### config.mk
export PLATFORM = ihp-sg13g2
export DESIGN_NAME = max_q_select
export DESIGN_NICKNAME = d
export VERILOG_FILES = /design/src/rtl/q_learn_pkg.sv /design/src/rtl/max_q_select_lfsr16.sv /design/src/rtl/max_q_select.sv
export SDC_FILE = /design/constraint.sdc
export NUM_CORES = 1
export LEC_CHECK = 0
export ABC_AREA = 1
export BUFFER_PORTS_ARGS = -buffer_cell sg13g2_buf_1
export CORE_MARGIN = 17
export CORE_UTILIZATION = 30
export CTS_CLUSTER_SIZE = 7
export DETAILED_ROUTE_END_ITERATION = 8
export PLACE_DENSITY_LB_ADDON = 0.25
export SYNTH_ARGS = -nofsm -noshare
export SYNTH_HDL_FRONTEND = slang
export SYNTH_SLANG_ARGS = --single-unit
### constraint.sdc
create_clock -name clk -period 1.7 [get_ports clk]
set_clock_uncertainty 0.2 [all_clocks]
set_input_delay 0.17 -clock clk [delete_from_list [all_inputs] [get_ports clk]]
set_output_delay 0.17 -clock clk [all_outputs]
set_load 0.05 [all_outputs]
### src/rtl/q_learn_pkg.sv
// Shared Q-learning types and constants, imported by the max-Q search and the update stage.
package q_learn_pkg;

  localparam int N_STATES  = 37;
  localparam int N_ACTIONS = 4;
  localparam int QW        = 32;
  localparam int FRAC_BITS = 16;

  typedef logic signed [QW-1:0] q_t;
  typedef logic [5:0]           state_t;
  typedef logic [2:0]           action_t;

  typedef enum logic [1:0] {
    ST_IDLE   = 2'd0,
    ST_ISSUE  = 2'd1,
    ST_DRAIN  = 2'd2,
    ST_FINISH = 2'd3
  } fsm_t;

  localparam logic [15:0] LFSR_SEED = 16'hACE1;
  // x^16+x^14+x^13+x^11+1 in right-shifting Galois form
  localparam logic [15:0] LFSR_TAPS = 16'hB400;

  function automatic logic [15:0] lfsr16_step(input logic [15:0] s);
    return s[0] ? ((s >> 1) ^ LFSR_TAPS) : (s >> 1);
  endfunction

endpackage

### src/rtl/max_q_select_lfsr16.sv
// Free-running 16-bit Galois LFSR used to randomise max-Q tie breaks.
// Only built when MAXQ_LFSR_TIEBREAK_EN is defined.
`ifdef MAXQ_LFSR_TIEBREAK_EN
module lfsr16 (
  input  logic        clk,
  input  logic        rst,
  output logic [15:0] o_lfsr
);
  import q_learn_pkg::*;

  logic [15:0] r_lfsr;

  // advance once per cycle from the fixed seed
  always_ff @(posedge clk or negedge rst) begin
    if (!rst) begin
      r_lfsr <= LFSR_SEED;
    end else begin
      r_lfsr <= lfsr16_step(r_lfsr);
    end
  end

  assign o_lfsr = r_lfsr;

endmodule
`endif

### src/rtl/max_q_select.sv
// Sequential max-Q search over one Q-table row through a 1-cycle-latency read port.
// Optional macro MAXQ_LFSR_TIEBREAK_EN: LFSR-driven replacement on equal legal values.
module max_q_select #(
  parameter int N_STATES  = q_learn_pkg::N_STATES,
  parameter int N_ACTIONS = q_learn_pkg::N_ACTIONS,
  parameter int QW        = q_learn_pkg::QW
) (
  input  logic                 clk,
  input  logic                 rst,
  input  logic                 start,
  input  logic [5:0]           next_state,
  input  logic                 terminal,
  input  logic [N_ACTIONS-1:0] action_mask,
  output logic                 rd_en,
  output logic [5:0]           rd_state,
  output logic [2:0]           rd_action,
  input  logic [QW-1:0]        rd_data,
  output logic                 busy,
  output logic                 done,
  output logic [QW-1:0]        max_q,
  output logic [2:0]           best_action,
  output logic                 no_valid
);
  import q_learn_pkg::*;

  localparam action_t A_LAST = 3'(N_ACTIONS - 1);

  fsm_t                  r_state;
  fsm_t                  w_state_nxt;
  logic                  r_rd_en;
  state_t                r_rd_state;
  action_t               r_rd_action;
  action_t               r_cnt;
  logic [N_ACTIONS-1:0]  r_mask;
  logic                  r_term;
  logic                  r_oor;
  logic                  r_tag_valid;
  action_t               r_tag_action;
  logic                  r_run_valid;
  logic signed [QW-1:0]  r_run_max;
  action_t               r_run_action;
  logic                  r_busy;
  logic                  r_done;
  logic                  r_no_valid;
  logic [QW-1:0]         r_max_q;
  action_t               r_best;

  logic                  w_accept;
  logic                  w_oor_in;
  logic                  w_rd_en_nxt;
  action_t               w_rd_action_nxt;
  action_t               w_cnt_nxt;
  logic                  w_fin;
  logic                  w_mask_bit;
  logic                  w_gt;
  logic                  w_eq;
  logic                  w_tie_take;
  logic                  w_take;
  logic                  w_cand_valid;
  logic signed [QW-1:0]  w_cand_max;
  action_t               w_cand_action;

`ifdef MAXQ_LFSR_TIEBREAK_EN
  logic [15:0] w_lfsr;

  lfsr16 u_lfsr (
    .clk    (clk),
    .rst    (rst),
    .o_lfsr (w_lfsr)
  );
`endif

  // no new search while the done pulse is still on the wire
  assign w_accept = (r_state == ST_IDLE) && start && !r_done;
  assign w_oor_in = int'(next_state) >= N_STATES;

  // next-state and read-port schedule; rd_* are registered one step ahead of use
  always_comb begin
    w_state_nxt     = r_state;
    w_rd_en_nxt     = 1'b0;
    w_rd_action_nxt = r_rd_action;
    w_cnt_nxt       = r_cnt;
    w_fin           = 1'b0;
    case (r_state)
      ST_IDLE: begin
        if (w_accept) begin
          if (terminal || w_oor_in) begin
            w_state_nxt = ST_FINISH;
          end else begin
            w_rd_en_nxt     = 1'b1;
            w_rd_action_nxt = 3'd0;
            w_cnt_nxt       = 3'd1;
            w_state_nxt     = (N_ACTIONS == 1) ? ST_DRAIN : ST_ISSUE;
          end
        end else begin
          w_state_nxt = ST_IDLE;
        end
      end
      ST_ISSUE: begin
        w_rd_en_nxt     = 1'b1;
        w_rd_action_nxt = r_cnt;
        w_cnt_nxt       = r_cnt + 3'd1;
        if (r_cnt == A_LAST) begin
          w_state_nxt = ST_DRAIN;
        end else begin
          w_state_nxt = ST_ISSUE;
        end
      end
      ST_DRAIN: begin
        w_state_nxt = ST_FINISH;
      end
      ST_FINISH: begin
        w_fin       = 1'b1;
        w_state_nxt = ST_IDLE;
      end
      default: begin
        w_state_nxt = ST_IDLE;
      end
    endcase
  end

  // legality of the returning datum, selected by its delayed action tag
  always_comb begin
    w_mask_bit = 1'b0;
    for (int i = 0; i < N_ACTIONS; i++) begin
      w_mask_bit = w_mask_bit | ((r_tag_action == 3'(i)) & r_mask[i]);
    end
  end

  // signed compare against the running max; the final datum is folded in during FINISH
  always_comb begin
    w_gt = $signed(rd_data) > r_run_max;
    w_eq = $signed(rd_data) == r_run_max;
`ifdef MAXQ_LFSR_TIEBREAK_EN
    w_tie_take = w_lfsr[0];
`else
    w_tie_take = 1'b0;
`endif
    w_take        = r_tag_valid && w_mask_bit && (!r_run_valid || w_gt || (w_eq && w_tie_take));
    w_cand_valid  = r_run_valid | w_take;
    w_cand_max    = w_take ? $signed(rd_data) : r_run_max;
    w_cand_action = w_take ? r_tag_action : r_run_action;
  end

  // FSM state register
  always_ff @(posedge clk or negedge rst) begin
    if (!rst) begin
      r_state <= ST_IDLE;
    end else begin
      r_state <= w_state_nxt;
    end
  end

  // read port, captured request and compare-pipeline tag
  always_ff @(posedge clk or negedge rst) begin
    if (!rst) begin
      r_rd_en      <= 1'b0;
      r_rd_state   <= 6'd0;
      r_rd_action  <= 3'd0;
      r_cnt        <= 3'd0;
      r_mask       <= '0;
      r_term       <= 1'b0;
      r_oor        <= 1'b0;
      r_tag_valid  <= 1'b0;
      r_tag_action <= 3'd0;
    end else begin
      r_rd_en      <= w_rd_en_nxt;
      r_rd_action  <= w_rd_action_nxt;
      r_cnt        <= w_cnt_nxt;
      r_tag_valid  <= r_rd_en;
      r_tag_action <= r_rd_action;
      if (w_accept) begin
        r_rd_state <= next_state;
        r_mask     <= action_mask;
        r_term     <= terminal;
        r_oor      <= w_oor_in;
      end
    end
  end

  // running maximum, invalidated on every accepted start
  always_ff @(posedge clk or negedge rst) begin
    if (!rst) begin
      r_run_valid  <= 1'b0;
      r_run_max    <= '0;
      r_run_action <= 3'd0;
    end else if (w_accept) begin
      r_run_valid  <= 1'b0;
      r_run_max    <= '0;
      r_run_action <= 3'd0;
    end else if (w_take) begin
      r_run_valid  <= 1'b1;
      r_run_max    <= $signed(rd_data);
      r_run_action <= r_tag_action;
    end
  end

  // result registers change only when leaving FINISH
  always_ff @(posedge clk or negedge rst) begin
    if (!rst) begin
      r_busy     <= 1'b0;
      r_done     <= 1'b0;
      r_max_q    <= '0;
      r_best     <= 3'd0;
      r_no_valid <= 1'b0;
    end else begin
      r_busy <= (w_state_nxt != ST_IDLE) || w_fin;
      r_done <= w_fin;
      if (w_fin) begin
        if (r_term || r_oor) begin
          r_max_q    <= '0;
          r_best     <= 3'd0;
          r_no_valid <= r_oor;
        end else if (!w_cand_valid) begin
          r_max_q    <= '0;
          r_best     <= 3'd0;
          r_no_valid <= 1'b1;
        end else begin
          r_max_q    <= w_cand_max;
          r_best     <= w_cand_action;
          r_no_valid <= 1'b0;
        end
      end
    end
  end

  assign rd_en       = r_rd_en;
  assign rd_state    = r_rd_state;
  assign rd_action   = r_rd_action;
  assign busy        = r_busy;
  assign done        = r_done;
  assign max_q       = r_max_q;
  assign best_action = r_best;
  assign no_valid    = r_no_valid;

endmodule

==> results of run 1 <==
[path summary, 6_finish.rpt]
path                                           end  slack, ns  cells after the start
min in group clk             r_tag_valid$_DFF_PN0_       0.02                      0
hold / removal               r_tag_valid$_DFF_PN0_       0.02                      1
setup / recovery              max_q[2]$_DFFE_PN0P_      -0.34                     20
max in group asynchronous  r_run_max[24]$_DFF_PN0_       0.80                      3
setup reg to reg              max_q[2]$_DFFE_PN0P_      -0.34                     20
hold reg to reg              r_tag_valid$_DFF_PN0_       0.02                      0
[worst max-delay path, delay by kind of cell (launching register included)]
family          cells  cell delay (ns)
flops               1             0.19
simple gates       11             0.83
compound gates      2             0.20
buf+inv             7             0.50
[cells by family after synthesis]
| group | share of synthesized area [%] |
|---|---|
| muxes | 1.570 |
| AOI/OAI and AO/OA | 5.078 |
| DFF | 52.44 |
| buffers and inverters | 9.614 |
| xor gates and xnor gates | 0.4709 |
| and+or+nand+nor | 30.82 |
[layout make-up]
type / instances / area share, %
clock inverters: 13 / 0.5703
inverters: 95 / 4.241
clock buffers: 17 / 6.040
repair buffers: 289 / 21.28
flip-flops and latches: 99 / 39.12
multi-input cells: 380 / 28.75
[cell usage after synthesis (3+ instances only)]
cell | number | area share [%]
a22oi_1 | 9 | 1.1
xnor2_1 | 3 | 0.47
nor3_1 | 6 | 0.59
mux2_1 | 8 | 1.6
buf_4 | 4 | 0.63
o21ai_1 | 16 | 1.6
buf_1 | 13 | 1.0
dfrbpq_1 | 99 | 52
nand4_1 | 4 | 0.47
nand2_1 | 116 | 9.1
nand3b_1 | 5 | 0.69
nand2_2 | 31 | 3.6
nor4_1 | 4 | 0.47
nor2_1 | 38 | 3.0
inv_1 | 92 | 5.4
nand3_1 | 76 | 7.5
a21oi_1 | 22 | 2.2
buf_16 | 3 | 1.5
buf_2 | 3 | 0.29
and3_1 | 36 | 4.9
[per-layer routing]
layer   wire [µm]  up-vias  global-route usage (%)
Metal4        334        0                 0.02006
Metal3       9479       57                   10.57
Metal5          0        -                       0
Metal1          -     2582                       -
Metal2      10970     2113                   15.76
[power groups by stage]
stage          Clock, W  Sequential, W  Combinational [W]
2_1_floorplan         0        0.00524            0.00184
3_3_place_gp          0        0.00472            0.00344
3_5_place_dp          0        0.00473            0.00349
4_1_cts         0.00221        0.00471            0.00361
5_1_grt         0.00229        0.00477            0.00418
6_report        0.00216        0.00470            0.00380
[flip-flops by register name, indices dropped and copies added (netlist names)]
name and count:
no_valid 1, r_oor 1, busy 1, rd_state 6, r_term 1, r_tag_action 3
r_tag_valid 1, r_run_max 32, r_cnt 3, best_action 3, r_run_valid 1, r_state 2
r_mask 4, rd_action 3, max_q 32, r_run_action 3, rd_en 1, done 1
[per-stage QoR]
| step | instance area [µm²] | util (%) | power [W] | setup TNS, ns |
|---|---|---|---|---|
| 2_1_floorplan | 9250 | - | 0.007081 | -3.616 |
| 3_3_place_gp | 10980 | 36.83 | 0.008157 | -23.25 |
| 3_5_place_dp | 10980 | 36.83 | 0.008224 | -26.12 |
| 4_1_cts | 12150 | 40.78 | 0.01053 | -18.18 |
| 5_1_grt | 12410 | 41.63 | 0.01124 | -31.13 |
| 6_report | 12410 | 41.63 | 0.01066 | -20.30 |
[repair_timing]
| item | CTS | global route |
|---|---|---|
| hold buffers | 13 | 0 |
| hold endpoints to repair | 16 | 0 |
| gates resized for setup | 6 | 28 |
| setup endpoints to repair | 70 | 70 |
| setup buffers | 13 | 9 |
| pin swaps | 5 | 10 |
==> impl_metrics.tcl, run 1 <==
set metrics [dict create \
    drtIter0Drc 201 \
    initial_utilization_pct 31.03 \
    syn_inst 599 \
    power.leakage_nw 1155 \
    dpl.hpwl_um 15960 \
    ys_ff_latch 99 \
    avgRoutedWirePerCell_um 23.27 \
    violations "fanout limit, setup timing" \
    worst_slack_ns -0.3352 \
    ff_latch_area_um2 4854 \
    fin_crit_sh_pct 119.7 \
    worst_setup_path_startpoint "r_run_max[29]$_DFF_PN0_" \
    synthesis.nets 645 \
    power.share.switching_pct 30.04 \
    place_congestion 0.5265 \
    slowest_delay_ns 0.19 \
    relSlewSlack_pct 90.17 \
    worstMarginPinSlew_ns 0.2465 \
    rows 45 \
    die_y_um 209.6 \
    diodes 0 \
    cts_tree "built" \
    multi_input_comb_area_um2 3567 \
    vias 4752 \
    endpoint_kind "flip-flop" \
    cts_buffer_depth 2 \
    grt_remaining_overflow 0 \
    fanout_violations 1 \
    final-hold-violation-count 0 \
    dp.cells 830 \
    core_um2 29800 \
    fillers 1869 \
    ant_nets 0 \
    rr_startpoint "r_run_max[29]$_DFF_PN0_" \
    ir_drop_mv 8.655 \
    synth_cell_types 28 \
    numCtsBuffers 17 \
    min_period_ns 2.035 \
    design.die.area_um2 43920 \
    yosysWarnings 1 \
    portBuffers 93 \
    grtUsageTotal_pct 6.443 \
    crit_top_cell "nand2_2" \
    hold_path.class "in2async" \
    hold_slack_ns 0.01724 \
    finalNonFillerCells 893 \
    syn_avg_cell_area_um2 15.44 \
    clk_pin_slew_ns 0.03 \
    clkSinkCount 99 \
    tap_cells 0 \
    pwr-share-clk_pct 20.2 \
    final_common_cell "buf_1" \
    area.growth.synth_to_final_pct 34.16 \
    setup-violations-final 70 \
    pre_cts_ws_ns -0.4125 \
    nets 928 \
    fmax_ghz 0.4914 \
    vias_per_cell 5.321 \
    crit_path_max_fanout 5 \
    slew_viol_final 0 \
    crit_required_ns 1.69 \
    grt_setup_unrepaired "yes" \
    seq_power_share_pct 44.1 \
    final_layout_size_suffix_gt1_share_pct 11.53 \
    cap_viol_max_count 0 \
    path_cells "inv_2 > a22oi_1 > and2_2 > nand3b_1 > nand3b_1 > buf_1 > buf_1 > buf_1 > a21oi_1 > nor4_2 > nand2_2 > nand2_2 > nand2_2 > nand2_2 > buf_2 > buf_8 > buf_1 > nand2_2 > nand3_1 > nand2_1" \
    wl_um 20780 \
    layout_common_cells "buf_1, nand2_1, inv_1" \
    p_per_area_nw_per_um2 859.0 \
    synthesis.area_um2 9248 \
    antenna_found_initial 0 \
    cell_internal_pwr_w 0.007455 \
    dr.pass1.iters 4 \
    crit_type "reg2reg" \
    arrival_ns 2.03 \
    start_kind "flip-flop" \
    status "finished, violations left" \
    ys.flop_type "dfrbpq_1" \
    die_x_um 209.6 \
    grt_max_degree 17 \
    grt_pass1_wl_um 32510 \
    power_frac_comb_pct 35.7 \
    power.switching_w 0.003202 \
    cp_slowest_cell "dfrbpq_2" \
    grt_pass1_vias 5012 \
    cts_root_buffer "buf_8" \
    synth_seq_area_share_pct 52.44 \
    ios 94 \
    insertion_delay_ns 0.31 \
    drc 0 \
    htreeDepth 4 \
]
(Power assumes the default switching activity.)
==> run 2: changes to the inputs <==
--- a/config.mk
+++ b/config.mk
@@ -8,3 +8,3 @@
 export ABC_AREA = 1
-export BUFFER_PORTS_ARGS = -buffer_cell sg13g2_buf_1
+export CORE_ASPECT_RATIO = 1.75
 export CORE_MARGIN = 17
@@ -13,2 +13,3 @@
 export DETAILED_ROUTE_END_ITERATION = 8
+export DONT_BUFFER_PORTS = 1
 export PLACE_DENSITY_LB_ADDON = 0.25
--- a/constraint.sdc
+++ b/constraint.sdc
@@ -4,2 +4,2 @@
 set_output_delay 0.17 -clock clk [all_outputs]
-set_load 0.05 [all_outputs]
+set_load 0.005 [all_outputs]
==> run 2 against run 1 <==
The run ends with hold timing, fanout limit, setup timing unresolved. Power shrank 8.6%. First-iteration DRC count shrank 9.5%. Final cell count shrank 14%. Clock-buffer cell count is the same. Hold slack lost 0.25 ns. Largest power group unchanged.
==> impl_metrics.tcl, run 2 (synthesis gave the netlist of run 1 again) <==
set metrics [dict create \
    rr_worst_depth 17 \
    rows 60 \
    final_layout_size_suffix_gt1_share_pct 11.83 \
    portBuffers 0 \
    fin_crit_sh_pct 116.5 \
    cts_buffer_depth 2 \
    violations "hold timing, fanout limit, setup timing" \
    core_um2 29940 \
    grt-busiest-layer "Metal2" \
    rr_startpoint "r_run_max[30]$_DFF_PN0_" \
    metal4_usage_pct 0.03134 \
    relSlewSlack_pct 88.66 \
    metal2_usage_pct 16.72 \
    endpoint_kind "flip-flop" \
    layout_common_cells "nand2_1, inv_1, dfrbpq_1" \
    hold_path.class "in2async" \
    reg2reg_slack_ns -0.28 \
    ir_drop_mv 18.98 \
    cts_tree "built" \
    postLayoutCoreUtil_pct 38.84 \
    area.growth.synth_to_final_pct 25.72 \
    pre_cts_ws_ns -0.3152 \
    timing.rr.end "max_q[2]$_DFFE_PN0P_" \
    setup-violations-final 70 \
    tap_cells 0 \
    vias_per_cell 5.683 \
    grtUsageTotal_pct 6.535 \
    metal4_length_um 336 \
    diodes 0 \
    grt_pass1_vias 4697 \
    crit_path_max_fanout 8 \
    worst_setup_path_startpoint "r_run_max[30]$_DFF_PN0_" \
    grt_remaining_overflow 0 \
    clk_pin_slew_ns 0.03 \
    start_kind "flip-flop" \
    ios 94 \
    nets 804 \
    avgRoutedWirePerCell_um 26.74 \
    worst_slack_ns -0.2806 \
    total_power_w 0.009737 \
    insertion_delay_ns 0.30 \
    power.leakage_nw 1211 \
    die_x_um 166.7 \
    cts_root_buffer "buf_8" \
    crit_type "reg2reg" \
    min_period_ns 1.981 \
    dr.pass1.iters 5 \
    dpl.hpwl_um 14820 \
    final_common_cell "nand2_1" \
    metal2Wirelength_um 11080 \
    grt_util_metal3_pct 10.23 \
    vias 4370 \
    grt_pass1_wl_um 32160 \
    wl_metal3_um 9150 \
    slew_viol_final 0 \
    crit_required_ns 1.68 \
    fmax_ghz 0.5049 \
    die_y_um 266.3 \
    status "finished, violations left" \
    drtIter0Drc 182 \
    design.die.area_um2 44390 \
    fin_setup_tns_ns -16.94 \
    crit_path_end "max_q[2]$_DFFE_PN0P_" \
    numCtsBuffers 17 \
    drc 0 \
    cap_viol_max_count 0 \
    grt_max_degree 100 \
    hold_slack_ns -0.2344 \
    final-hold-violation-count 99 \
    clkSinkCount 99 \
    ant_nets 0 \
    htreeDepth 4 \
    fanout_violations 1 \
    antenna_found_initial 0 \
    p_per_area_nw_per_um2 837.5 \
    place_congestion 0.5329 \
    arrival_ns 1.96 \
    initial_utilization_pct 30.89 \
    grt_setup_unrepaired "yes" \
    worstMarginPinSlew_ns 0.2843 \
    wl_um 20560 \
]
[run 2: layout make-up]
type | instances | area, µm²
clock buffers | 17 | 749.3
clock inverters | 13 | 70.76
fillers | 1910 | 18310
inverters | 95 | 526.2
multi-input cells | 380 | 3563
flip-flops and latches | 99 | 4854
repair buffers | 165 | 1863
[run 2: worst min-delay path by stage]
stage,from,end,cells past startpoint
2_1_floorplan,rd_en$_DFF_PN0_,r_tag_valid$_DFF_PN0_,0
3_3_place_gp,rd_en$_DFF_PN0_,r_tag_valid$_DFF_PN0_,0
3_5_place_dp,rd_en$_DFF_PN0_,r_tag_valid$_DFF_PN0_,0
4_1_cts,rst,rd_state[0]$_DFFE_PN0P_,0
5_1_grt,rst,rd_state[4]$_DFFE_PN0P_,0
6_report,rst,rd_state[4]$_DFFE_PN0P_,0
[run 2: per-layer routing]
| metal | up-vias | part of all wire, % |
|---|---|---|
| Metal5 | - | 0 |
| Metal4 | 0 | 1.6 |
| Metal3 | 66 | 44 |
| Metal2 | 1970 | 54 |
| Metal1 | 2334 | - |
[run 2: per-stage QoR]
stage               std cells  instance area [µm²]
global route              769                11630
floorplan                 599                 9250
global placement          685                 9881
finish                    769                11630
CTS                       765                11520
detailed placement        685                 9881
[run 2: critical path: stages, from the launching register on]
cell      delay (ns)
dfrbpq_2        0.19
inv_4           0.03
a22oi_1         0.10
and2_1          0.12
nand3b_1        0.09
nand3b_1        0.14
nand3b_1        0.21
nor3_2          0.11
nand2_2         0.07
nand2_2         0.03
nand2_2         0.05
nand2_2         0.05
nand2_2         0.08
buf_8           0.11
buf_1           0.08
nand2_2         0.03
nand3_1         0.09
nand2_1         0.05
[run 2: power breakdown]
part	internal [W]	switching (W)	total [W]
registers	0.00443	0.000351	0.00478
clock network	0.00143	0.000750	0.00218
logic	0.00134	0.00143	0.00277
total	0.00720	0.00253	0.00974
[run 2: repair_timing]
action	in CTS	in global routing
hold buffers	45	1
resized for setup	8	10
pin swaps	2	4
setup buffers	5	3
endpoints found under the hold margin	175	98
setup endpoints to repair	70	70
==> run 3: changes to the inputs <==
- PLACE_DENSITY: not set -> 0.43
- PLACE_DENSITY_LB_ADDON: 0.25 -> not set
==> run 3 against run 2 <==
The flow still finishes with violations (hold timing, fanout limit, setup timing). Utilization increased by 0.55 points. Wire length rose by 1.3%. Fmax decreased by 2.6%. Global-route usage about the same. First-iteration DRC count is 8.8% higher. Non-clock buffer count rose by 16. Die area unchanged. Critical path type unchanged. Largest power group unchanged.
==> impl_metrics.tcl, run 3 (synthesis gave the netlist of run 1 again) <==
set metrics [dict create \
    worstMarginPinSlew_ns 0.2227 \
    fmax_ghz 0.4918 \
    grt_setup_unrepaired "yes" \
    grt_pass1_vias 4572 \
    relSlewSlack_pct 91.12 \
    violations "hold timing, fanout limit, setup timing" \
    grt_pass1_wl_um 32100 \
    drc 0 \
    grtUsageTotal_pct 6.531 \
    start_kind "flip-flop" \
    vias_per_cell 5.572 \
    cap_viol_max_count 0 \
    final_common_cell "buf_1" \
    dpl.hpwl_um 14890 \
    numCtsBuffers 17 \
    grt_max_degree 100 \
    power_frac_comb_pct 29.2 \
    cell_internal_pwr_w 0.007269 \
    path_cells "inv_2 > a22oi_1 > and2_1 > nand3b_1 > nand3b_1 > nand3b_1 > nor3_2 > nand2_2 > nand2_2 > nand2_2 > nand2_2 > nand2_2 > buf_8 > buf_4 > buf_8 > nand2_2 > and3_1" \
    fanout_violations 1 \
    diodes 0 \
    cp_slowest_cell "nand3b_1" \
    hold_slack_ns -0.2285 \
    clkSinkCount 99 \
    avgRoutedWirePerCell_um 26.53 \
    arrival_ns 2.01 \
    ios 94 \
    setup-violations-final 70 \
    cts_buffer_depth 2 \
    antenna_found_initial 0 \
    power.switching_w 0.002571 \
    nets 820 \
    insertion_delay_ns 0.30 \
    final-hold-violation-count 99 \
    initial_utilization_pct 30.89 \
    cts_tree "built" \
    final_layout_size_suffix_gt1_share_pct 11.21 \
    worst_slack_ns -0.3335 \
    dr.pass1.iters 4 \
    drtIter0Drc 198 \
    crit_family "simple AND/OR/NAND/NOR gates" \
    crit_top_cell "nand2_2" \
    ant_nets 0 \
    rows 60 \
    pwr-share-clk_pct 22.4 \
    tap_cells 0 \
    layout_common_cells "buf_1, nand2_1, inv_1" \
    crit_type "reg2reg" \
    grt_remaining_overflow 0 \
    p_per_area_nw_per_um2 834.7 \
    crit_required_ns 1.68 \
    total_power_w 0.009842 \
    core_um2 29940 \
    path_buf_inv 4 \
    wl_um 20830 \
    clk_pin_slew_ns 0.03 \
    path_depth 17 \
    power.share.switching_pct 26.13 \
    slew_viol_final 0 \
    htreeDepth 4 \
    holdBufCountCts 44 \
    portBuffers 0 \
    place_congestion 0.5036 \
    power.leakage_nw 1205 \
    endpoint_kind "flip-flop" \
    crit_path_max_fanout 8 \
    min_period_ns 2.034 \
    hold_path.class "in2async" \
    fin_crit_sh_pct 119.6 \
    status "finished, violations left" \
    rr_worst_depth 17 \
    vias 4374 \
    area.growth.synth_to_final_pct 27.49 \
    slowest_delay_ns 0.21 \
    ir_drop_mv 53.81 \
    design.die.area_um2 44390 \
    cts_root_buffer "buf_8" \
    postLayoutCoreUtil_pct 39.38 \
    die_y_um 266.3 \
    die_x_um 166.7 \
    seq_power_share_pct 48.5 \
]
-- run 3: changes by cell type in the layout (fill, tap and decap cells not counted) --
cell | previous run | this run
buf_16 | 18 | 20
dlygate4sd3_1 | 46 | 44
nand2_1 | 109 | 110
buf_1 | 93 | 113
nand2_2 | 38 | 37
buf_2 | 12 | 8
-- run 3: metrics by stage --
stage	cells	area (µm²)	worst slack, ns	hold WS (ns)	setup TNS [ns]
2_1_floorplan	599	9250	-0.06712	0.0003414	-3.606
3_3_place_gp	700	10050	-0.3419	0.02648	-18.42
3_5_place_dp	700	10050	-0.3609	0.02865	-20.06
4_1_cts	781	11690	-0.3468	-0.2258	-20.08
5_1_grt	785	11790	-0.4745	-0.2509	-29.29
6_report	785	11790	-0.3335	-0.2285	-18.82
-- run 3: power groups by stage --
| stage | Clock (W) | Sequential, W | Combinational [W] |
|---|---|---|---|
| final | 0.00220 | 0.00477 | 0.00287 |
| after global placement | 0 | 0.00482 | 0.00266 |
| after global routing | 0.00234 | 0.00486 | 0.00322 |
| after floorplan | 0 | 0.00467 | 0.00185 |
| after detailed placement | 0 | 0.00483 | 0.00268 |
| after CTS | 0.00225 | 0.00480 | 0.00282 |
-- run 3: path summary, 6_finish.rpt --
path,startpoint,to,slack [ns]
setup reg to reg,r_run_max[29]$_DFF_PN0_,r_run_action[0]$_DFF_PN0_,-0.33
hold / removal,rst,rd_state[0]$_DFFE_PN0P_,-0.23
min in group clk,rd_en$_DFF_PN0_,r_tag_valid$_DFF_PN0_,0.03
setup / recovery,r_run_max[29]$_DFF_PN0_,r_run_action[0]$_DFF_PN0_,-0.33
max in group asynchronous,rst,r_run_max[31]$_DFF_PN0_,1.44
hold reg to reg,rd_en$_DFF_PN0_,r_tag_valid$_DFF_PN0_,0.03
-- run 3: layout make-up --
type | count | area (µm²)
sequential | 99 | 4854
multi-input combinational | 380 | 3560
inverter | 95 | 526.2
timing repair buffer | 181 | 2030
fill | 1896 | 18150
clock buffer | 17 | 749.3
clock inverter | 13 | 70.76
-- run 3: metal layers --
| metal | global-route usage, % | vias up | wire, µm |
|---|---|---|---|
| Metal5 | 0 | - | 0 |
| Metal4 | 0 | 0 | 179 |
| Metal3 | 10.15 | 37 | 9353 |
| Metal2 | 16.83 | 1971 | 11290 |
| Metal1 | - | 2366 | - |
-- run 3: repair_timing --
item,CTS,global route
gates resized for setup,6,9
endpoints found under the setup margin,70,70
pin swaps,2,9
setup buffers,7,4
endpoints found under the hold margin,175,85
